### src/rtl/dequantizer_stream.sv
// dequantizer_stream: widens signed quantised activations back into the
// accumulator domain as sat((in - zero_point) * scale << shift).
// Two-stage valid/ready pipeline with a runtime-loadable configuration.
module dequantizer_stream #(
    parameter int DATA_WIDTH = 8,
    parameter int ACC_WIDTH  = 32,
    parameter int SHIFT_W    = 5
) (
    input  logic                         clk,
    input  logic                         rst,
    input  logic                         cfg_we,
    input  logic signed [DATA_WIDTH-1:0] cfg_scale,
    input  logic signed [DATA_WIDTH-1:0] cfg_zero_point,
    input  logic        [SHIFT_W-1:0]    cfg_shift,
    input  logic                         in_valid,
    output logic                         in_ready,
    input  logic signed [DATA_WIDTH-1:0] in_data,
    output logic                         out_valid,
    input  logic                         out_ready,
    output logic signed [ACC_WIDTH-1:0]  out_data,
    output logic                         out_sat,
    output logic                         busy
);

    // Exact product width and the widest possible shifted value.
    localparam int PW = 2*DATA_WIDTH + 1;
    localparam int WW = ACC_WIDTH + 2**SHIFT_W;

    logic signed [DATA_WIDTH-1:0] scale_r;
    logic signed [DATA_WIDTH-1:0] zp_r;
    logic        [SHIFT_W-1:0]    shift_r;

    logic                         vld_p1;
    logic signed [PW-1:0]         prod_p1;
    logic                         vld_p2;

    logic                         accept;
    logic                         load_p2;
    logic                         cfg_load;

    logic signed [DATA_WIDTH:0]   diff_c;
    logic signed [PW-1:0]         diff_ext;
    logic signed [PW-1:0]         scale_ext;
    logic signed [PW-1:0]         prod_c;
    logic signed [WW-1:0]         wide_ext;
    logic signed [WW-1:0]         wide_c;
    logic signed [ACC_WIDTH-1:0]  res_c;
    logic                         sat_c;

    // Clamp a wide signed value into ACC_WIDTH; MSB of the result is the clamp flag.
    // The value fits exactly when every bit from the ACC_WIDTH sign bit upward agrees.
    function automatic logic [ACC_WIDTH:0] sat_acc(input logic signed [WW-1:0] w);
        logic [WW-ACC_WIDTH:0] hi;
        hi = w[WW-1:ACC_WIDTH-1];
        if ((&hi) || !(|hi))
            return {1'b0, w[ACC_WIDTH-1:0]};
        else if (w[WW-1])
            return {1'b1, 1'b1, {(ACC_WIDTH-1){1'b0}}};
        else
            return {1'b1, 1'b0, {(ACC_WIDTH-1){1'b1}}};
    endfunction

    assign busy      = vld_p1 | vld_p2;
    assign out_valid = vld_p2;
    assign in_ready  = !rst && !cfg_we && (!vld_p1 || !vld_p2 || out_ready);
    assign accept    = in_valid & in_ready;
    assign load_p2   = vld_p1 & (!vld_p2 | out_ready);
    // Config only changes between beats, so every beat sees one consistent set.
    assign cfg_load  = cfg_we & !busy & !accept;

    // Stage 1 arithmetic (exact widths) and stage 2 shift/saturate.
    always_comb begin
        diff_c    = {in_data[DATA_WIDTH-1], in_data} - {zp_r[DATA_WIDTH-1], zp_r};
        diff_ext  = {{(PW-DATA_WIDTH-1){diff_c[DATA_WIDTH]}}, diff_c};
        scale_ext = {{(PW-DATA_WIDTH){scale_r[DATA_WIDTH-1]}}, scale_r};
        prod_c    = diff_ext * scale_ext;
        wide_ext  = {{(WW-PW){prod_p1[PW-1]}}, prod_p1};
        wide_c    = wide_ext <<< shift_r;
        {sat_c, res_c} = sat_acc(wide_c);
    end

    // Configuration registers; reset restores the identity transform.
    always_ff @(posedge clk or posedge rst) begin
        if (rst) begin
            scale_r <= DATA_WIDTH'(1);
            zp_r    <= '0;
            shift_r <= '0;
        end else if (cfg_load) begin
            scale_r <= cfg_scale;
            zp_r    <= cfg_zero_point;
            shift_r <= cfg_shift;
        end
    end

    // ---- stage 1: offset and scale ----
    // Stage 1 valid: fills on accept, empties when its beat moves to stage 2.
    always_ff @(posedge clk or posedge rst) begin
        if (rst)
            vld_p1 <= 1'b0;
        else if (accept)
            vld_p1 <= 1'b1;
        else if (load_p2)
            vld_p1 <= 1'b0;
    end

    // Stage 1 product register, data only.
    always_ff @(posedge clk) begin
        if (accept)
            prod_p1 <= prod_c;
    end

    // ---- stage 2: shift, saturate, present ----
    // Stage 2 output register; holds steady while downstream stalls.
    always_ff @(posedge clk or posedge rst) begin
        if (rst) begin
            vld_p2   <= 1'b0;
            out_data <= '0;
            out_sat  <= 1'b0;
        end else if (load_p2) begin
            vld_p2   <= 1'b1;
            out_data <= res_c;
            out_sat  <= sat_c;
        end else if (out_ready) begin
            vld_p2   <= 1'b0;
        end
    end

endmodule

### config.mk
export PLATFORM = asap7
export DESIGN_NAME = dequantizer_stream
export DESIGN_NICKNAME = d
export VERILOG_FILES = /design/src/rtl/dequantizer_stream.sv
export SDC_FILE = /design/constraint.sdc
export NUM_CORES = 1
export LEC_CHECK = 0
export ABC_AREA = 1
export BUFFER_PORTS_ARGS = -buffer_cell BUFx2_ASAP7_75t_R
export CORE_UTILIZATION = 30
export CORNER = WC
export DETAILED_ROUTE_END_ITERATION = 8
export SKIP_LAST_GASP = 1
export SLEW_MARGIN = 10
export SYNTH_ARGS = -nofsm -noshare
export SYNTH_HDL_FRONTEND = slang
export SYNTH_SLANG_ARGS = --single-unit
### constraint.sdc
# times in ps, capacitances in fF
create_clock -name clk -period 1625 [get_ports clk]
set_input_delay 0 -clock clk [delete_from_list [all_inputs] [get_ports clk]]
set_output_delay 0 -clock clk [all_outputs]
set_load 0.5 [all_outputs]
## Word level (Yosys, flattened, before mapping)

Cells that the tools add are included.
Widths: inputs -> output; s select.

- $add $sub $neg: 1
- Multiply operators: 1
- Shifts and indexed selects: 1
- Mux-type cells: 6
- Bitwise operators: 6
- Reduce and logical (&&, ||, !) cells: 16

Operator list:

| cell | count |
|---|---|
| $sshl 17x5->64 | 1 |
| $mux 33 | 1 |
| $reduce_and 33->1 | 1 |
| $reduce_or 33->1 | 1 |
| $mux 32 | 1 |
| $mul 9x8->17 | 1 |
| $sub 8x8->9 | 1 |
| $logic_not 1->1 | 7 |
| $and 1x1->1 | 4 |
| $mux 1 | 4 |
| $reduce_bool 2->1 | 2 |
| $logic_or 1x1->1 | 3 |
| $logic_and 1x1->1 | 2 |
| $or 1x1->1 | 2 |

- Register bits: 73
- Input bits: 34
- Logic and storage cells: 39

## Depth between registers and ports, before layout

Gate-level depths: netlist of the first run.

- Word-level depth: 7
- Depth in mapped cells: 31
- Depth with buffers taken out: 29

## Worst setup path before layout of the first run

No wires, ideal clock.

- Path kind: register to register
- Start point: register zp_r[0]
- End point: register prod_p1[14]
- Setup time: 29.0 ps
- Arrival: 1228.6 ps
- Data required time: 1596.0 ps
- Setup slack: 367.4 ps
- Cell stages (with the launch flop): 30
- Buffers on the path: 1
- Path through: DFFASRHQNx1 -> NOR2x1 -> NOR2x1 -> OAI21x1 -> NOR2x1 -> OA21x2 -> NAND2x1 -> AO22x1 -> FAx1 -> BUFx2 -> INVx1 -> NOR2x1 -> FAx1 -> INVx1 -> FAx1 -> INVx1 -> FAx1 -> INVx1 -> FAx1 -> NOR2x1 -> AO21x1 -> AOI21x1 -> NOR2x1 -> NOR2x1 -> AO21x1 -> NOR2x1 -> INVx1 -> AOI22x1 -> XOR2x2 -> AO21x1

- Cells in the longest elaborated chain, start to end: 2

RTL lines:

| what | RTL line | source |
|---|---|---|
| start: declaration | 30 | `logic signed [DATA_WIDTH-1:0] zp_r;` |
| start signal: assignment | 90 | `zp_r <= cfg_zero_point;` |
| $sub 8x8->9 | 73 | `diff_c = {in_data[DATA_WIDTH-1], in_data} - {zp_r[DATA_WIDTH-1], zp_r};` |
| $mul 9x8->17 | 76 | `prod_c = diff_ext * scale_ext;` |
| end signal: assignment | 109 | `prod_p1 <= prod_c;` |
| end: declaration | 34 | `logic signed [PW-1:0] prod_p1;` |

No other way between the ends.
A chain may end at the register's enable or synchronous reset.

## Worst setup path after layout of the first run

- Start point: register zp_r[2]
- End point: register prod_p1[14]

Same word-level chain as after synthesis.

==> results of run 1 <==
path summary, 6_finish.rpt:
path                            depth (start not counted)                  from                     end
worst max-delay path                                   29   zp_r[2]$_DFFE_PP0P_   prod_p1[14]$_DFFE_PP_
worst min-delay path                                    6             out_ready   out_valid$_DFFE_PP0P_
worst max register to register                         29   zp_r[2]$_DFFE_PP0P_   prod_p1[14]$_DFFE_PP_
worst min register to register                          1  prod_p1[1]$_DFFE_PP_    prod_p1[1]$_DFFE_PP_
max in group asynchronous                               7                   rst     zp_r[7]$_DFFE_PP0P_
min in group asynchronous                               6                   rst  scale_r[0]$_DFFE_PP1P_
routing by layer:
layer  wire length (µm)  share of wire [%]
M2                  860                 42
M3                 1050                 51
M4                  111                5.4
M5                   28                1.4
M6                    0                  0
M7                    0                  0
synthesized netlist by cell type, types with 4 or more instances:
master / instances
NAND3x1: 5
OR3x1: 8
FAx1: 54
NAND2x1: 84
AND2x2: 68
BUFx3: 4
AO21x2: 4
OR2x2: 5
NAND2x2: 4
OAI21x1: 28
AOI21x1: 57
AND3x1: 13
INVx1: 170
NOR2x1: 164
XOR2x2: 35
XNOR2x2: 10
DFFHQNx1: 16
BUFx2: 34
DFFASRHQNx1: 56
OA21x2: 13
AO21x1: 95
through the flow:
stage	area, µm²	util, %
3_5_place_dp	119	32.9
6_report	127	35.1
2_1_floorplan	113	-
4_1_cts	126	34.9
3_3_place_gp	119	32.9
5_1_grt	127	35.1
logic make-up after synthesis:
logic type	after synthesis	synth area share, %
AND/OR/NAND/NOR	362	29.7
buffers and inverters	217	10.6
AO/OA/AOI/OAI	210	19.7
flip-flops	72	23.4
adder cells (fa/ha/maj)	54	9.98
XOR/XNOR	45	6.53
other	1	0.0396
critical path: cells and delay by family (launching register included):
kind	cells	cell delay [ps]
buffers and inverters	7	239
adders and majority gates	5	478
xor gates and xnor gates	1	57
DFF	1	116
and+or+nand+nor	8	231
AOI/OAI and AO/OA	8	279
what timing repair did:
| action | 4_1_cts | 5_1_grt |
|---|---|---|
| resized for setup | 0 | 0 |
| hold buffers | 76 | 9 |
| endpoints found under the setup margin | 0 | 0 |
| endpoints found under the hold margin | 60 | 9 |
area by class of cell:
| class | instances | area, µm² | share of cell area (%) |
|---|---|---|---|
| clock inverters | 4 | 0.423 | 0.334 |
| repair buffers | 166 | 12.1 | 9.55 |
| multi-input cells | 671 | 72.8 | 57.4 |
| tie cells | 56 | 2.45 | 1.93 |
| inverters | 172 | 7.61 | 6.00 |
| flip-flops and latches | 72 | 25.9 | 20.4 |
| clock buffers | 12 | 1.40 | 1.10 |
| well taps | 140 | 4.08 | 3.22 |
flip-flops by register name (all words and copies together), names as in the netlist:
name,count
vld_p1,1
out_data,32
prod_p1,16
out_valid,1
shift_r,5
scale_r,8
zp_r,8
out_sat,1
==> metrics.yaml, run 1 <==
slowest_stage: "FAx1"
synth_top_area_share_pct: 19.2
initial_utilization_pct: 30.6
grt_max_degree: 33
grt_use_m2_pct: 13.1
grt_busiest_layer: "M2"
pre_cts_ws_ps: 192
cts.clk_slew.worst_paths_ps: 39
finalWorstSetupSlack_ps: 201
min_period_ps: 1424
worstPathRequired_ps: 1701
ys_seq_area_share_pct: 23.4
die_h_um: 21.2
die_area_um2: 449
cp-start-kind: "flip-flop"
whs_ps: 5.64
hold_class: "input pin to flip-flop"
drtPass1Iterations: 4
ys.flop_type: "DFFASRHQNx1"
setup_tns_ps: 0
critPathKind: "flip-flop to flip-flop"
grt_usage_pct: 5.79
ctsLongestPathBuffers: 2
drtIter0Drc: 101
numCtsBuffers: 9
async_flop_share_pct: 77.8
final_hold_viol_count: 0
avgRoutedWirePerCell_um: 1.59
tightest_slew_ps: 239
synth_area_um2: 110
fmax_ghz: 0.702
syn_inst: 961
nNetsFinal: 1236
clk_latency_ps: 99
clockRootBuffer: "BUFx4"
stdcell_count: 1293
grt_pass1_wl_um: 3470
critPathCaptureType: "flip-flop"
syn_area_per_cell_um2: 0.115
synth_cell_types: 38
yosys_warnings: 1
rows: 70
core_um2: 361
htreeDepth: 3
ant_nets: 0
grt_use_m3_pct: 12.2
setup_viol: 0
pin_count: 70
cts_setup_buffers: 0
drt_wl_total_um: 2050
drc_errors: 0
relSlewSlack_pct: 25.4
dp_cells: 1192
cap_violations: 0
final_cell_mix: "INVx1 (169), BUFx2 (167), NOR2x1 (164)"
drive_gt1_share_pct: 28.8
path_common_cell: "NOR2x1"
fillCellCount: 1776
diodes: 0
maxSlewViolCount: 0
period_share_pct: 87.6
r2r_slack_ps: 201
tritoncts: "done"
gp_congestion: 0.561
area_delta_synth_final_pct: 14.7
vias: 7560
hpwl_um: 1680
die_x_um: 21.2
finClkSkew_ps: 7.23
crit_fanout: 7
outcome: "completed"
viasPerCell: 5.85
portBuffers: 69
rsz0062_at_grt: "false"
grt_util_m4_pct: 1.76
synthTopCellsByArea: "DFFASRHQNx1 (19%), NOR2x1 (13%), FAx1 (10%), AO21x1 (7.5%), INVx1 (6.7%)"
clock-sinks: 72
grt_pass1_vias: 7367
synth_area_leader_cell: "DFFASRHQNx1"
overflow: 0
layout_commonest_cell: "INVx1"
arrival_ps: 1500
slowest_delay_ps: 153
ys_ff_latch: 72
Power of run 1 is not shown: default switching activity piles up to over one toggle a cycle in this logic, so the estimate is an artifact.
==> run 2: changes to the inputs <==
--- a/config.mk
+++ b/config.mk
@@ -9,6 +9,7 @@
 export BUFFER_PORTS_ARGS = -buffer_cell BUFx2_ASAP7_75t_R
 export CORE_UTILIZATION = 30
 export CORNER = WC
+export CTS_BUF_LIST = BUFx4_ASAP7_75t_R BUFx8_ASAP7_75t_R
 export DETAILED_ROUTE_END_ITERATION = 8
 export SKIP_LAST_GASP = 1
 export SLEW_MARGIN = 10
==> run 2 against run 1 <==
  * Fmax about the same
  * Routed wire length decreased by 0.34%
  * First-iteration DRC count increased by 20%
  * Largest cell class unchanged
  * Register-to-register slack about the same
==> metrics.yaml, run 2 (same netlist as run 1, synthesis figures left out) <==
pin_count: 70
cap_violations: 0
gp_congestion: 0.561
worstPathRequired_ps: 1701
grt_pass1_vias: 7355
arrival_ps: 1500
vias: 7586
cts_setup_buffers: 0
portBuffers: 69
rows: 70
ant_nets: 0
numCtsBuffers: 9
worstHoldStart: "out_ready"
slowest_delay_ps: 154
min_delay_path_depth: 6
drtPass1Iterations: 4
largest_reg_flops: 32
fmax_ghz: 0.702
overflow: 0
fillCellCount: 1777
drc_errors: 0
avgRoutedWirePerCell_um: 1.58
rr_startpoint: "zp_r[2]$_DFFE_PP0P_"
crit_fanout: 7
hold_class: "input pin to flip-flop"
r2r_slack_ps: 201
critPathKind: "flip-flop to flip-flop"
multi_input_area_um2: 72.8
clk_latency_ps: 99
final_cell_mix: "INVx1 (169), NOR2x1 (164), BUFx2 (163)"
tritoncts: "done"
clock-sinks: 72
regMostFlops: "out_data"
r2r_end: "prod_p1[14]$_DFFE_PP_"
tightest_slew_ps: 239
htreeDepth: 3
setup_tns_ps: 0
area_delta_synth_final_pct: 14.3
top_regs: "out_data x32, prod_p1 x16"
relSlewSlack_pct: 25.2
hold_end: "out_valid$_DFFE_PP0P_"
grt_usage_pct: 5.78
hpwl_um: 1680
grt_max_degree: 33
cts_resized: 0
die_area_um2: 449
drtIter0Drc: 121
path_common_cell: "NOR2x1"
drt_wl_total_um: 2040
critPathCaptureType: "flip-flop"
core_um2: 361
cts.clk_slew.worst_paths_ps: 39
outcome: "completed"
initial_utilization_pct: 30.6
layout_commonest_cell: "INVx1"
setup_viol: 0
die_h_um: 21.2
die_x_um: 21.2
final_hold_viol_count: 0
layout.area.seq_um2: 25.9
nNetsFinal: 1233
viasPerCell: 5.88
ctsLongestPathBuffers: 2
period_share_pct: 87.7
finClkSkew_ps: 7.60
min_period_ps: 1424
cp-start-kind: "flip-flop"
slowest_stage: "FAx1"
drive_gt1_share_pct: 28.6
diodes: 0
maxSlewViolCount: 0
rr_worst_depth: 29
rsz0062_at_grt: "false"
grt_pass1_wl_um: 3470
clockRootBuffer: "BUFx4"
run 2: cell types whose count changed in the layout (fill, tap and decap cells not counted), sizes merged:
cell  delta
BUF      -5
INV      +2
run 2: worst max-delay path, delay by kind of cell (launching register included):
family / cells / cell delay, ps
xor gates and xnor gates: 1 / 57
AOI/OAI and AO/OA: 8 / 279
DFF: 1 / 116
buffers and inverters: 7 / 239
and+or+nand+nor: 8 / 231
adders and majority gates: 5 / 478
run 2: per-layer routing:
| metal | wire length (µm) | vias up | part of all wire, % | track usage, % |
|---|---|---|---|---|
| M5 | 27 | 0 | 1.3 | 0.932 |
| M6 | 0 | 0 | 0 | 0 |
| M1 | - | 3136 | - | - |
| M7 | 0 | - | 0 | 0 |
| M2 | 859 | 4202 | 42 | 13.1 |
| M3 | 1050 | 219 | 51 | 12.1 |
| M4 | 112 | 29 | 5.5 | 1.76 |
run 2: timing repair:
item / in CTS / in global routing
endpoints found under the setup margin: 0 / 0
hold endpoints to repair: 60 / 6
hold buffers: 76 / 6
run 2: metrics by stage:
stage | worst slack [ps] | cells | hold WS [ps] | utilization, % | area (µm²)
4_1_cts | 192 | 1284 | 1.01 | 34.8 | 126
3_3_place_gp | 224 | 1192 | 20.5 | 32.9 | 119
5_1_grt | 119 | 1290 | 0.312 | 35.0 | 126
3_5_place_dp | 192 | 1192 | 21.1 | 32.9 | 119
6_report | 201 | 1290 | 5.72 | 35.0 | 126
2_1_floorplan | 367 | 1016 | -7.48 | - | 113
run 2: area by class of cell:
| cell class | instances | share of cell area, % |
|---|---|---|
| Tap cell | 140 | 3.23 |
| Sequential cell | 72 | 20.5 |
| Multi-Input combinational cell | 671 | 57.6 |
| Clock inverter | 6 | 0.427 |
| Timing Repair Buffer | 163 | 9.41 |
| Inverter | 172 | 6.03 |
| Clock buffer | 10 | 0.808 |
| Tie cell | 56 | 1.94 |
run 2: how the worst max path moves through the flow:
stage	from	end	slack, ps	depth (start not counted)
final	zp_r[2]$_DFFE_PP0P_	prod_p1[14]$_DFFE_PP_	201	29
after global routing	zp_r[3]$_DFFE_PP0P_	prod_p1[14]$_DFFE_PP_	119	29
after CTS	zp_r[2]$_DFFE_PP0P_	prod_p1[14]$_DFFE_PP_	192	29
after detailed placement	zp_r[2]$_DFFE_PP0P_	prod_p1[14]$_DFFE_PP_	192	29
after global placement	zp_r[2]$_DFFE_PP0P_	prod_p1[14]$_DFFE_PP_	224	29
after floorplan	zp_r[0]$_DFFE_PP0P_	prod_p1[14]$_DFFE_PP_	367	29
Power of run 2 is left out for the same reason.
